<file path="src/rtl/serpent_pkg.sv">
// rtl/serpent_pkg.sv - shared Serpent widths and IP/FP bit-permutation helpers
package serpent_pkg;

    localparam int SERPENT_BLK_W  = 128;
    localparam int SERPENT_WORD_W = 32;
    localparam int SERPENT_WORDS  = 4;

    // Initial permutation: out[4m+j] = in[127-32j-m]
    function automatic logic [127:0] serpent_ip(input logic [127:0] x);
        logic [127:0] y;
        y = '0;
        for (int j = 0; j < 4; j++) begin
            for (int m = 0; m < 32; m++) begin
                y[4*m+j] = x[127-32*j-m];
            end
        end
        return y;
    endfunction

    // Final permutation: same index formula, opposite direction, so FP(IP(x)) = x
    function automatic logic [127:0] serpent_fp(input logic [127:0] y);
        logic [127:0] x;
        x = '0;
        for (int j = 0; j < 4; j++) begin
            for (int m = 0; m < 32; m++) begin
                x[127-32*j-m] = y[4*m+j];
            end
        end
        return x;
    endfunction

endpackage

</file>
<file path="src/rtl/serpent_ip.sv">
// rtl/serpent_ip.sv - combinational Serpent initial permutation (pure wiring)
module serpent_ip (
    input  logic [127:0] x,
    output logic [127:0] y
);

    // Constant-index bit shuffle; no gates on this path
    assign y = serpent_pkg::serpent_ip(x);

endmodule

</file>
<file path="src/rtl/serpent_ip_loader.sv">
// rtl/serpent_ip_loader.sv - assembles four ingress words, applies IP, holds block for the round pipeline
module serpent_ip_loader #(
    parameter int MSW_FIRST = 1,
    parameter int WORD_W    = 32
) (
    input  logic              i_clk,
    input  logic              i_rst_n,
    input  logic              i_flush,
    input  logic              i_valid,
    output logic              o_ready,
    input  logic [WORD_W-1:0] i_data,
    output logic              o_valid,
    input  logic              i_ready,
    output logic [127:0]      o_data,
    output logic              o_busy
);

    import serpent_pkg::*;

    localparam logic [1:0] LAST = 2'(SERPENT_WORDS - 1);

    generate
        if (WORD_W != SERPENT_WORD_W) begin : g_bad_word_w
            $error("serpent_ip_loader: WORD_W must be 32");
        end
    endgenerate

    logic [1:0]                 cnt;
    logic [95:0]                asm_q;
    logic [1:0]                 slot;
    logic [SERPENT_BLK_W-1:0]   blk;
    logic [SERPENT_BLK_W-1:0]   blk_ip;
    logic                       accept;
    logic                       load;
    logic                       unload;

    // Word 3 skips the assembly register and joins the block straight from i_data
    generate
        if (MSW_FIRST != 0) begin : g_msw
            assign blk  = {asm_q, i_data};
            assign slot = 2'd2 - cnt;
        end else begin : g_lsw
            assign blk  = {i_data, asm_q};
            assign slot = cnt;
        end
    endgenerate

    serpent_ip u_ip (
        .x (blk),
        .y (blk_ip)
    );

    // Only the last word can be refused: while the held block is stuck and a new one would replace it
    always_comb begin
        o_ready = 1'b1;
        if ((cnt == LAST) && o_valid && !i_ready) begin
            o_ready = 1'b0;
        end
    end

    assign accept = i_valid & o_ready;
    assign load   = accept & (cnt == LAST);
    assign unload = o_valid & i_ready;
    assign o_busy = (cnt != 2'd0) | o_valid;

    // Word counter, assembly slots and output register; flush drops partial and held blocks
    always_ff @(posedge i_clk or negedge i_rst_n) begin
        if (!i_rst_n) begin
            cnt     <= 2'd0;
            asm_q   <= '0;
            o_valid <= 1'b0;
            o_data  <= '0;
        end else if (i_flush) begin
            cnt     <= 2'd0;
            o_valid <= 1'b0;
        end else begin
            if (accept) begin
                cnt <= cnt + 2'd1;
            end
            if (accept && (cnt != LAST)) begin
                case (slot)
                    2'd0:    asm_q[31:0]  <= i_data;
                    2'd1:    asm_q[63:32] <= i_data;
                    2'd2:    asm_q[95:64] <= i_data;
                    default: ;
                endcase
            end
            if (load) begin
                o_data  <= blk_ip;
                o_valid <= 1'b1;
            end else if (unload) begin
                o_valid <= 1'b0;
            end
        end
    end

endmodule

</file>
<file path="config.mk">
export PLATFORM = asap7
export DESIGN_NAME = serpent_ip_loader
export DESIGN_NICKNAME = d
export VERILOG_FILES = /design/src/rtl/serpent_pkg.sv /design/src/rtl/serpent_ip.sv /design/src/rtl/serpent_ip_loader.sv
export SDC_FILE = /design/constraint.sdc
export NUM_CORES = 1
export LEC_CHECK = 0
export ABC_AREA = 1
export BUFFER_PORTS_ARGS = -buffer_cell BUFx2_ASAP7_75t_R
export CORE_MARGIN = 1
export CORE_UTILIZATION = 30
export CORNER = TC
export CTS_CLUSTER_SIZE = 16
export DETAILED_ROUTE_END_ITERATION = 10
export PLACE_DENSITY_LB_ADDON = 0.2
export SLEW_MARGIN = 10
export SYNTH_ARGS = -nofsm -noshare
export SYNTH_HDL_FRONTEND = slang
export SYNTH_HIERARCHICAL = 1
export SYNTH_MINIMUM_KEEP_SIZE = 0
export SYNTH_SLANG_ARGS = --single-unit
</file>
<file path="constraint.sdc">
# times in ps, capacitances in fF
create_clock -name i_clk -period 316 [get_ports i_clk]
set_input_delay 63.2 -clock i_clk [delete_from_list [all_inputs] [get_ports i_clk]]
set_output_delay 63.2 -clock i_clk [all_outputs]
set_load 1 [all_outputs]
</file>
# Word-level counts from Yosys, hierarchy flattened
# Cells that the tools add are included.
dict set report word_totals {
  inputBits 37
  output_inout_bits 131
  wordCells 35
  reg_bits 227
}
dict set report op_classes {
  n_addsub 2
  n_bitwise 5
  reduce_logical 12
  eq_ne 4
  mux 6
}
# cell count
set ops {}
lappend ops {{3-bit AND reduction} 3}
lappend ops {{2-bit == test (second input constant)} 2}
lappend ops {{1-bit 2-to-1 mux} 4}
lappend ops {{2-bit 2-to-1 mux} 2}
lappend ops {{2-bit nonzero test} 2}
lappend ops {{1-bit AND} 3}
lappend ops {{1-bit logical AND} 3}
lappend ops {{3-bit nonzero test} 1}
lappend ops {{2-bit by 1-bit adder with 2-bit output (second input constant)} 1}
lappend ops {{2-bit by 1-bit == test with 1-bit output (second input constant)} 1}
lappend ops {{2-bit zero test} 1}
lappend ops {{2-bit inequality test (second input constant)} 1}
lappend ops {{2-bit AND reduction} 1}
lappend ops {{2-bit subtractor (first input constant)} 1}
lappend ops {{1-bit zero test} 1}
lappend ops {{1-bit inverter} 1}
lappend ops {{1-bit OR} 1}

# Logic depth before layout (Yosys ltp)
# Gate-level depths: netlist of the first run.
dict set report logic_depth {
  word_depth 8
  mapped_depth 9
  ltp_nobuf 5
}

# Hierarchy
# The synthesis of the first run kept the hierarchy.
# mod area_each_um2 seq_area_each_um2 cells_each instances
set modules_own_cells {}
lappend modules_own_cells {serpent_ip_loader 182.964 86.051 1154 1}
lappend modules_own_cells {serpent_ip 9.331 0.000 128 1}

# Worst setup path after synthesis of the first run
# OpenSTA, ideal clock, no wires.
dict set report synth_path {
  path_kind {register to register}
  start {register cnt[1]}
  end {register asm_q[67]}
  arrival_ps 230.0
  required_ps 289.5
  setup_ps 26.5
  path_stages_with_launch 6
  n_path_buf 1
  synth_period_minus_slack_ps 256.5
  slack_ps 59.5
  cell_sequence {DFFASRHQNx1 AND2x2 NAND3x1 BUFx2 NAND2x1 OAI21x1}
}
dict set report synth_between {
  elab_chain_len 7
  word_cells_on_any_way 10
  cone_classes {add/sub: 1; eq/ne: 3; mux: 1; bitwise: 1; reduce/logical: 4}
}
# item line
set synth_lines {}
lappend synth_lines {{start, declared} serpent_ip_loader.sv:28} ;# logic [1:0] cnt;
lappend synth_lines {{start signal, assigned} serpent_ip_loader.sv:78} ;# cnt <= cnt + 2'd1;
lappend synth_lines {{2-bit == test} serpent_ip_loader.sv:56} ;# if ((cnt == LAST) && o_valid && !i_ready) begin
lappend synth_lines {{1-bit logical AND (2 in a row)} serpent_ip_loader.sv:56}
lappend synth_lines {{1-bit 2-to-1 mux} serpent_ip_loader.sv:56}
lappend synth_lines {{1-bit AND} serpent_ip_loader.sv:61} ;# assign accept = i_valid & o_ready;
lappend synth_lines {{1-bit logical AND} serpent_ip_loader.sv:80} ;# if (accept && (cnt != LAST)) begin
lappend synth_lines {{3-bit AND reduction (no line) *} n/a}
lappend synth_lines {{end signal, assigned} serpent_ip_loader.sv:84} ;# 2'd2: asm_q[95:64] <= i_data;
lappend synth_lines {{end, declared} serpent_ip_loader.sv:29} ;# logic [95:0] asm_q;
# Every way passes the cells marked *; elsewhere a longest branch is shown, timed or not.
# A chain may end at the register's enable or synchronous reset.

# Worst setup path in the final report of the first run
dict set report layout_path {
  start {register cnt[0]}
  end {output port o_busy}
}
dict set report layout_between {
  elab_chain_len 2
}
# item line
set layout_lines {}
lappend layout_lines {{2-bit nonzero test} serpent_ip_loader.sv:64} ;# assign o_busy = (cnt != 2'd0) | o_valid;
lappend layout_lines {{1-bit OR} serpent_ip_loader.sv:64}
lappend layout_lines {{end, declared} serpent_ip_loader.sv:15} ;# output logic o_busy
# Every way passes these cells.

==> flow_metrics.py, run 1 <==
metrics = {
    "run_status": {
        "status": "complete, no violations",
    },
    "placement": {
        "place_area_um2": 211,
        "gp_congestion": 0.526,
        "hpwl_um": 2580,
        "portBuffers": 167,
    },
    "drt": {
        "drtIter0Drc": 177,
        "dr.pass1.iters": 3,
        "wl_m3_um": 1720,
        "drtAntennaViolNets": 0,
        "vias_per_cell": 5.86,
        "route.m4.wl_um": 222,
        "wl_um": 3660,
        "vias": 10539,
        "detail_route.wl_per_cell_um": 2.04,
        "drc": 0,
        "wl_m2_um": 1580,
    },
    "setup_path": {
        "reg2reg_to": "o_data[10]$_DFFE_PN0P_",
        "start_kind": "register",
        "crit_fanout": 5,
        "critPathKind": "reg -> out",
        "r2r_start": "cnt[1]$_DFFE_PN0P_",
        "crit_family": "flip-flops",
        "reg2reg_slack_ps": 25,
        "cp_data_arrival_time_ps": 236,
        "crit_slowest_cell": "DFFASRHQNx1",
        "crit_path_max_incr_delay_ps": 60,
        "crit_buf_inv": 3,
        "cp_cell_sequence": "BUFx3 > INVx1 > OR3x1 > BUFx2",
        "worstPathRequired_ps": 253,
        "end_kind": "output pin",
        "worstSetupStartpoint": "cnt[0]$_DFFE_PN0P_",
        "r2r_cells": 7,
    },
    "yosys": {
        "synthFlopType": "DFFASRHQNx1",
        "netlist_area_um2": 192,
        "syn-mean-instance-area_um2": 0.150,
        "ys_warn_count": 33,
        "synthCells": 1282,
        "yosysUniqueCellTypes": 23,
        "synthArstFlopShare": 1.00,
        "yosysSeqAreaShare": 0.447,
        "yosys_register_bits": 227,
    },
    "worst_hold_path": {
        "min_path_type": "in -> reg",
        "min_from": "i_data[1]",
        "min_to": "asm_q[65]$_DFFE_PN0P_",
        "holdPathStages": 3,
    },
    "layout": {
        "area_delta_synth_final_pct": 13.1,
        "num_antenna_cells": 0,
        "final_common_cell": "INVx1",
        "nNetsFinal": 1602,
        "final_cell_mix": "259 x INVx1, 227 x DFFASRHQNx1, 227 x TIEHIx1, 222 x NAND2x2, 169 x BUFx2",
        "design_area_um2": 217,
        "drive_gt1_frac": 0.306,
    },
    "clock_network": {
        "htreeDepth": 1,
        "cts_buffers": 18,
        "clockRootBuffer": "BUFx8",
        "cts.reportedPaths.clkPinSlew_ps": 15,
        "ctsLongestPathBuffers": 3,
        "cts_tree": "built",
        "clkLatencyLatePin_ps": 89,
        "cts_sinks": 227,
    },
    "sta": {
        "whs_ps": 6.40,
        "max_freq_mhz": 3340,
        "skew_ps": 9.23,
        "setup_viol": 0,
        "worst_pin_slew_ps": 173,
        "fin_crit_sh": 0.948,
        "slew_headroom": 0.460,
        "rsz0062_at_grt": "no",
        "setup_tns_ps": 0,
        "period_needed_ps": 300,
        "hold_viol": 0,
        "maxSlewViolCount": 0,
    },
    "floorplanning": {
        "start_util": 0.303,
        "rows": 93,
        "die_w_um": 27.3,
        "dieArea_um2": 746,
        "die_y_um": 27.3,
        "core_area_um2": 635,
        "pin_count": 168,
    },
    "pwr": {
        "p_leak_uw": 0.141,
        "power.density_mw_per_mm2": 14900,
        "ir_drop_uv": 3530,
    },
    "grt": {
        "grt_usage": 0.0603,
        "overflow": 0,
        "grt_pass1_vias": 10052,
        "grt_pass1_wl_um": 5690,
        "grt_max_degree": 44,
    },
    "run": {
        "maxCapViolCount": 0,
    },
}
## metal layers
layer | vias to the layer above | GRT usage | part of all wire
M7 | - | 0 | 0
M6 | 0 | 0 | 0
M5 | 0 | 0.0127 | 0.036
M4 | 120 | 0.0162 | 0.061
M3 | 357 | 0.117 | 0.47
M2 | 6069 | 0.150 | 0.43
M1 | 3993 | - | -
## repair_timing
| item | 4_1_cts | 5_1_grt |
|---|---|---|
| setup endpoints to repair | 1 | 0 |
| setup buffers | 3 | 0 |
| endpoints found under the hold margin | 35 | 0 |
| hold buffers | 3 | 0 |
| gates resized for setup | 0 | 0 |
## final cells by class
type | count | area (um^2)
sequential | 227 | 86.1
fill | 3054 | 417
multi-input combinational | 599 | 77.9
clock inverter | 1 | 0.350
tie | 227 | 9.93
tap | 233 | 6.79
inverter | 261 | 11.4
clock buffer | 19 | 5.66
timing repair buffer | 231 | 19.3
## how the worst max path moves through the flow
stage | endpoint | cells after the start
6_report | o_busy | 4
5_1_grt | o_busy | 4
4_1_cts | o_busy | 4
3_5_place_dp | o_data[69]$_DFFE_PN0P_ | 7
3_3_place_gp | o_data[10]$_DFFE_PN0P_ | 6
2_1_floorplan | asm_q[67]$_DFFE_PN0P_ | 5
## worst register-to-register path, stage delays in order (launching register included)
cell	delay (ps)
DFFASRHQNx1	59
BUFx3	24
NOR2x2	14
AOI21x1	26
BUFx10	38
BUFx10	57
NAND3x1	34
NAND2x2	17
## synthesized netlist by cell type, drive strengths merged (2+ instances only)
master	number	area, um^2
DFFASRHQN	227	86.1
AO21	32	2.80
AOI21	2	0.233
NAND3	130	20.8
NAND2	295	38.8
OR3	2	0.175
AND2	2	0.175
OAI21	96	11.2
NOR2	37	3.30
INV	261	11.4
BUF	194	16.9
## state kept, by name, indices dropped and copies added (netlist names)
signal   flops
o_data     128
asm_q       96
cnt          2
o_valid      1
## per-stage QoR
stage	std cells	worst slack, ps	utilization	power (uW)
2_1_floorplan	1508	59.5	-	2350
3_3_place_gp	1772	24.4	0.332	2560
3_5_place_dp	1772	24.4	0.332	2570
4_1_cts	1798	11.7	0.343	3280
5_1_grt	1798	4.84	0.343	3380
6_report	1798	16.5	0.343	3230
## where the power goes
group	internal, uW	switching [uW]
combinational	520	784
clock	382	320
sequential	1150	78.9
total	2050	1180
## logic make-up after synthesis
family | after synthesis | synth area share
DFF | 227 | 0.447
buffers and inverters | 455 | 0.147
and+or+nand+nor | 467 | 0.330
other | 1 | 0.000227
AOI/OAI and AO/OA | 132 | 0.0752
No activity file was read; power rests on OpenSTA's default activity.
==> run 2: changes to the inputs <==
--- a/config.mk
+++ b/config.mk
@@ -5,7 +5,6 @@
 export SDC_FILE = /design/constraint.sdc
 export NUM_CORES = 1
 export LEC_CHECK = 0
-export ABC_AREA = 1
 export BUFFER_PORTS_ARGS = -buffer_cell BUFx2_ASAP7_75t_R
 export CORE_MARGIN = 1
 export CORE_UTILIZATION = 30
==> run 2 against run 1 <==
Count of clock-buffer cells in the layout unchanged; first-iteration DRC count down 32%; register-to-register slack improved by 13 ps; flip-flop and latch count stayed put; worst setup slack gained 0.64 ps; combinational power shrank 49%; sequential power down 7%; die area down 20%; largest cell class unchanged.
==> flow_metrics.py, run 2 <==
metrics = {
    "pwr": {
        "power.density_mw_per_mm2": 14100,
        "power.internal_uw": 1760,
        "p_leak_uw": 0.126,
        "p_switching_uw": 726,
        "p_clk_frac": 0.278,
        "power_uw": 2490,
        "seq_power_share": 0.457,
        "ir_drop_uv": 4960,
        "switching_share": 0.292,
        "power_frac_comb": 0.265,
    },
    "drt": {
        "drtAntennaViolNets": 0,
        "vias": 9156,
        "wl_um": 2990,
        "drtIter0Drc": 121,
        "drc": 0,
        "vias_per_cell": 5.90,
        "detail_route.wl_per_cell_um": 1.92,
        "dr.pass1.iters": 3,
    },
    "grt": {
        "grt_pass1_vias": 8816,
        "overflow": 0,
        "grt_max_degree": 73,
        "grt_usage": 0.0617,
        "grt_pass1_wl_um": 4720,
    },
    "clock_network": {
        "htreeDepth": 1,
        "ctsLongestPathBuffers": 3,
        "clockRootBuffer": "BUFx8",
        "clkLatencyLatePin_ps": 88,
        "cts_buffers": 18,
        "cts_sinks": 227,
        "cts.reportedPaths.clkPinSlew_ps": 14,
        "cts_tree": "built",
    },
    "placement": {
        "gp_congestion": 0.513,
        "dp.cells": 1501,
        "portBuffers": 167,
        "hpwl_um": 1910,
        "place_area_um2": 168,
    },
    "run_status": {
        "status": "complete, no violations",
    },
    "setup_path": {
        "crit_slowest_cell": "DFFASRHQNx1",
        "worstPathRequired_ps": 253,
        "cp_cell_sequence": "BUFx3 > OR4x1 > BUFx2",
        "cp_data_arrival_time_ps": 236,
        "reg2reg_slack_ps": 39,
        "crit_fanout": 3,
        "crit_path_max_incr_delay_ps": 61,
        "start_kind": "register",
        "end_kind": "output pin",
        "critPathKind": "reg -> out",
    },
    "sta": {
        "skew_ps": 8.67,
        "setup_viol": 0,
        "setup_tns_ps": 0,
        "fin_crit_sh": 0.946,
        "maxSlewViolCount": 0,
        "slew_headroom": 0.581,
        "max_freq_mhz": 3350,
        "period_needed_ps": 299,
        "worst_pin_slew_ps": 134,
        "rsz0062_at_grt": "no",
        "hold_viol": 0,
    },
    "layout": {
        "design_area_um2": 177,
        "fillers": 2494,
        "final_cell_mix": "231 x INVx1, 227 x DFFASRHQNx1, 227 x TIEHIx1, 195 x BUFx2, 173 x AO21x1",
        "largest_register": "o_data",
        "nNetsFinal": 1423,
        "final_common_cell": "INVx1",
        "largest_register_ffs": 128,
        "top_regs": "o_data: 128 flops, asm_q: 96 flops, cnt: 2 flops",
        "num_antenna_cells": 0,
        "utilization": 0.351,
        "stdcell_count": 1552,
        "area_delta_synth_final_pct": 16.3,
        "drive_gt1_frac": 0.304,
    },
    "run": {
        "maxCapViolCount": 0,
    },
    "floorplanning": {
        "pin_count": 168,
        "core_area_um2": 503,
        "dieArea_um2": 600,
        "rows": 83,
        "die_y_um": 24.5,
        "start_util": 0.302,
        "die_w_um": 24.5,
    },
    "yosys": {
        "syn-mean-instance-area_um2": 0.138,
        "netlist_top_cells_count": "231 x INVx1, 227 x DFFASRHQNx1, 173 x AO21x1",
        "yosysSeqAreaShare": 0.567,
        "synth_top_cell_by_area": "DFFASRHQNx1",
        "yosys_register_bits": 227,
        "ys_warn_count": 33,
        "synthCells": 1097,
        "synth.top_cell.area_share": 0.567,
        "yosysUniqueCellTypes": 20,
        "synthFlopType": "DFFASRHQNx1",
        "synthArstFlopShare": 1.00,
        "synth.area.top_cells": "DFFASRHQNx1 57%, AO21x1 10%, AND2x2 7.4%",
        "netlist_area_um2": 152,
        "post-synth-top-count-cell": "INVx1",
    },
    "worst_hold_path": {
        "min_path_type": "in -> reg",
    },
}
==> run 2: cell count changes after synthesis, sizes merged, moves of 2 or more <==
cell	delta
NAND2	-262
OA21	+31
NAND3	-130
INV	-30
OAI21	-96
OR4	+2
NOR2	+27
AND3	+2
AND4	+2
AO21	+161
AOI21	-2
BUF	-17
AND2	+126
==> run 2: critical path: cells and delay by family (launching register included) <==
family | cells | cell delay [ps]
flip-flops | 1 | 61
buffers and inverters | 2 | 50
AND/OR/NAND/NOR | 1 | 39
==> run 2: worst paths after layout <==
kind                                         start                      end  cells past startpoint
setup / recovery               o_valid$_DFFE_PN0P_                  o_ready                      3
hold / removal                          i_data[10]    asm_q[74]$_DFFE_PN0P_                      2
setup reg to reg                cnt[0]$_DFFE_PN0P_    asm_q[47]$_DFFE_PN0P_                      5
hold reg to reg            o_data[104]$_DFFE_PN0P_  o_data[104]$_DFFE_PN0P_                      2
max in group asynchronous                  i_rst_n    asm_q[26]$_DFFE_PN0P_                      4
min in group asynchronous                  i_rst_n   o_data[91]$_DFFE_PN0P_                      3
==> run 2: kinds of logic (layout without fill, tap and decap cells) <==
group | Yosys count | count (layout) | synth area share
buffers and inverters | 408 | 471 | 0.160
AND/OR/NAND/NOR | 235 | 235 | 0.137
flip-flops | 227 | 227 | 0.567
AO/OA/AOI/OAI | 226 | 226 | 0.136
other | 1 | 227 | 0.000288
==> run 2: stage by stage <==
step	worst slack, ps	hold WS, ps
after floorplan	63.2	42.0
after global placement	36.9	69.7
after detailed placement	35.6	69.8
after CTS	2.65	0.437
after global routing	3.50	0.420
final	17.1	4.12
==> run 2: power by group through the flow <==
stage / clock [uW] / combinational [uW] / sequential [uW]
after floorplan: 0 / 549 / 1140
after global placement: 0 / 656 / 1150
after detailed placement: 0 / 658 / 1150
after CTS: 706 / 668 / 1140
after global routing: 733 / 710 / 1150
final: 692 / 658 / 1140
==> run 2: layer usage <==
metal / up-vias / GRT usage / routed length (um)
M7: - / 0 / 0
M6: 0 / 0 / 0
M5: 0 / 0.0170 / 108
M4: 114 / 0.0169 / 207
M3: 376 / 0.119 / 1370
M2: 5191 / 0.151 / 1300
M1: 3475 / - / -
==> run 2: final cells by class <==
cell class              instances  area, um^2  share of cell area
flip-flops and latches        227        86.1               0.487
tie cells                     227        9.93              0.0562
repair buffers                220        18.3               0.103
clock buffers                  19        5.66              0.0320
clock inverters                 1       0.350             0.00198
multi-input cells             461        41.5               0.235
inverters                     231        10.1              0.0572
well taps                     166        4.84              0.0274
==> run 2: timing repair <==
| item | 4_1_cts | 5_1_grt |
|---|---|---|
| hold buffers | 26 | 3 |
| setup endpoints to repair | 0 | 1 |
| gates resized for setup | 0 | 0 |
| endpoints found under the hold margin | 105 | 4 |
| setup buffers | 0 | 2 |
==> run 3: changes to the inputs <==
--- a/config.mk
+++ b/config.mk
@@ -15,6 +15,4 @@
 export SLEW_MARGIN = 10
 export SYNTH_ARGS = -nofsm -noshare
 export SYNTH_HDL_FRONTEND = slang
-export SYNTH_HIERARCHICAL = 1
-export SYNTH_MINIMUM_KEEP_SIZE = 0
 export SYNTH_SLANG_ARGS = --single-unit
==> run 3 against run 2 <==
Global-route usage rose by 0.13 points; total power rose by 4.3%; worst setup slack got worse by 5.1 ps; worst hold slack got worse by 0.27 ps; sequential share of layout area rose by 1.1 points; fmax fell by 1.7%; flip-flop and latch count did not move; combinational power rose by 4.9%; cell count fell by 6.1%; critical path type unchanged; largest power group unchanged.
==> flow_metrics.py, run 3 <==
metrics = {
    "run_status": {
        "status": "complete, no violations",
    },
    "floorplanning": {
        "die_w_um": 23.6,
        "core_area_um2": 460,
        "start_util": 0.304,
        "dieArea_um2": 557,
        "die_y_um": 23.6,
        "rows": 79,
        "pin_count": 168,
    },
    "sta": {
        "worst_pin_slew_ps": 137,
        "setup_viol": 0,
        "rsz0062_at_grt": "yes",
        "skew_ps": 8.26,
        "setup_tns_ps": 0,
        "maxSlewViolCount": 0,
        "period_needed_ps": 304,
        "max_freq_mhz": 3290,
        "fin_crit_sh": 0.962,
        "hold_viol": 0,
        "slew_headroom": 0.571,
        "layout_setup_ws_ps": 12.0,
    },
    "setup_path": {
        "cp_data_arrival_time_ps": 241,
        "crit_path_max_incr_delay_ps": 61,
        "crit_slowest_cell": "DFFASRHQNx1",
        "start_kind": "register",
        "worstSetupPathDepth": 3,
        "cp_cell_sequence": "BUFx3 > OR4x1 > BUFx3",
        "reg2reg_slack_ps": 26,
        "worstPathRequired_ps": 253,
        "end_kind": "output pin",
        "crit_family": "flip-flops",
        "crit_fanout": 6,
        "r2r_cells": 6,
        "critPathKind": "reg -> out",
        "crit_buf_inv": 2,
        "cp_common_cell": "BUFx3",
    },
    "pwr": {
        "p_switching_uw": 747,
        "ir_drop_uv": 5880,
        "switching_share": 0.288,
        "power.density_mw_per_mm2": 15000,
        "p_leak_uw": 0.115,
        "power_frac_comb": 0.266,
        "power.internal_uw": 1850,
        "p_clk_frac": 0.269,
        "seq_power_share": 0.465,
    },
    "layout": {
        "area_delta_synth_final_pct": 23.5,
        "top_regs": "o_data: 128 flops, asm_q: 96 flops, cnt: 2 flops",
        "nNetsFinal": 1335,
        "num_antenna_cells": 0,
        "design_area_um2": 173,
        "final_cell_mix": "227 x DFFASRHQNx1, 227 x TIEHIx1, 192 x BUFx2, 136 x INVx1, 129 x AO21x1",
        "drive_gt1_frac": 0.290,
        "largest_register": "o_data",
        "largest_register_ffs": 128,
    },
    "drt": {
        "detail_route.wl_per_cell_um": 1.99,
        "wl_um": 2910,
        "vias": 8737,
        "drc": 0,
        "drtAntennaViolNets": 0,
        "vias_per_cell": 6.00,
        "drtIter0Drc": 141,
        "dr.pass1.iters": 3,
    },
    "yosys": {
        "netlist_top_cells_count": "227 x DFFASRHQNx1, 136 x INVx1, 129 x AO21x1",
        "syn-mean-instance-area_um2": 0.160,
        "synth.area.top_cells": "DFFASRHQNx1 62%, AO21x1 8.1%, OA21x2 7.0%",
        "synth.top_cell.area_share": 0.615,
        "yosysSeqAreaShare": 0.615,
        "yosys_register_bits": 227,
        "netlist_area_um2": 140,
        "synthCells": 874,
        "post-synth-top-count-cell": "DFFASRHQNx1",
        "synthArstFlopShare": 1.00,
        "synth_top_cell_by_area": "DFFASRHQNx1",
        "synthFlopType": "DFFASRHQNx1",
        "yosysUniqueCellTypes": 21,
        "ys_warn_count": 1,
    },
    "placement": {
        "post-place-ws_ps": 19.1,
        "place_area_um2": 164,
        "gp_congestion": 0.521,
        "portBuffers": 167,
        "hpwl_um": 1960,
    },
    "clock_network": {
        "cts_tree": "built",
        "clockRootBuffer": "BUFx8",
        "ctsLongestPathBuffers": 3,
        "cts_sinks": 227,
        "clkLatencyLatePin_ps": 87,
        "cts.reportedPaths.clkPinSlew_ps": 15,
        "htreeDepth": 1,
        "cts_buffers": 18,
    },
    "grt": {
        "grt_max_degree": 47,
        "grt_pass1_wl_um": 4500,
        "grt_pass1_vias": 7992,
        "overflow": 0,
        "grt_usage": 0.0630,
    },
    "run": {
        "maxCapViolCount": 0,
    },
    "worst_hold_path": {
        "holdPathStages": 2,
        "min_path_type": "in -> reg",
    },
}
==> run 3: cell count changes in the layout (fill, tap and decap cells not counted), sizes merged <==
cell   change
AO21      -64
OR4        -1
INV       -95
OA21      +64
BUF        +8
AND2      -96
AND4       +1
NOR2      +32
NAND2     +64
==> run 3: what timing repair did <==
action,4_1_cts,5_1_grt
gates resized for setup,0,1
hold buffers,21,6
setup buffers,0,1
setup endpoints to repair,0,1
endpoints found under the hold margin,76,11
==> run 3: final timing paths <==
path,from,to
setup / recovery,cnt[1]$_DFFE_PN0P_,o_ready
hold / removal,i_data[26],asm_q[90]$_DFFE_PN0P_
setup reg to reg,o_valid$_DFFE_PN0P_,o_data[67]$_DFFE_PN0P_
hold reg to reg,asm_q[82]$_DFFE_PN0P_,o_data[52]$_DFFE_PN0P_
max in group asynchronous,i_rst_n,o_data[40]$_DFFE_PN0P_
min in group asynchronous,i_rst_n,asm_q[83]$_DFFE_PN0P_
==> run 3: logic make-up (layout without fill, tap and decap cells) <==
| family | count (synthesis) | after routing | synth area share |
|---|---|---|---|
| compound gates | 226 | 226 | 0.152 |
| other cells | 1 | 227 | 0.000313 |
| buf+inv | 185 | 384 | 0.0846 |
| simple gates | 235 | 235 | 0.148 |
| flops | 227 | 227 | 0.615 |
==> run 3: worst reg2reg max path, stage delays in order, from the launching register on <==
cell	delay, ps
DFFASRHQNx1	67
OR2x2	29
AND5x1	48
BUFx6f	34
BUFx6f	42
AND2x2	33
AO21x1	15
==> run 3: area by class of cell <==
type	count	area, um^2
clock buffer	20	5.83
clock inverter	1	0.321
fill	2252	287
inverter	136	5.95
multi-input combinational	461	41.9
sequential	227	86.1
tap	158	4.61
tie	227	9.93
timing repair buffer	227	18.1
==> run 3: through the flow <==
stage                     total power, uW   util  hold slack, ps  cells
final                                2590  0.376            3.85   1457
after global routing                 2700  0.376          0.0843   1457
after CTS                            2620  0.375           0.278   1450
after detailed placement             1910  0.358            70.0   1408
after global placement               1910  0.358            69.9   1408
after floorplan                      1670      -            42.0   1100
==> run 3: metal layers <==
layer	global-route usage	wire length [um]	up-vias
M5	0.0182	125	0
M6	0	0	0
M7	0	0	-
M3	0.122	1310	387
M2	0.152	1240	4941
M1	-	-	3300
M4	0.0177	225	109
==> run 3: power by group through the flow <==
stage | Sequential (uW) | Clock, uW | Combinational (uW)
2_1_floorplan | 1210 | 0 | 458
3_3_place_gp | 1220 | 0 | 690
3_5_place_dp | 1220 | 0 | 693
4_1_cts | 1210 | 715 | 701
5_1_grt | 1220 | 740 | 739
6_report | 1210 | 698 | 690
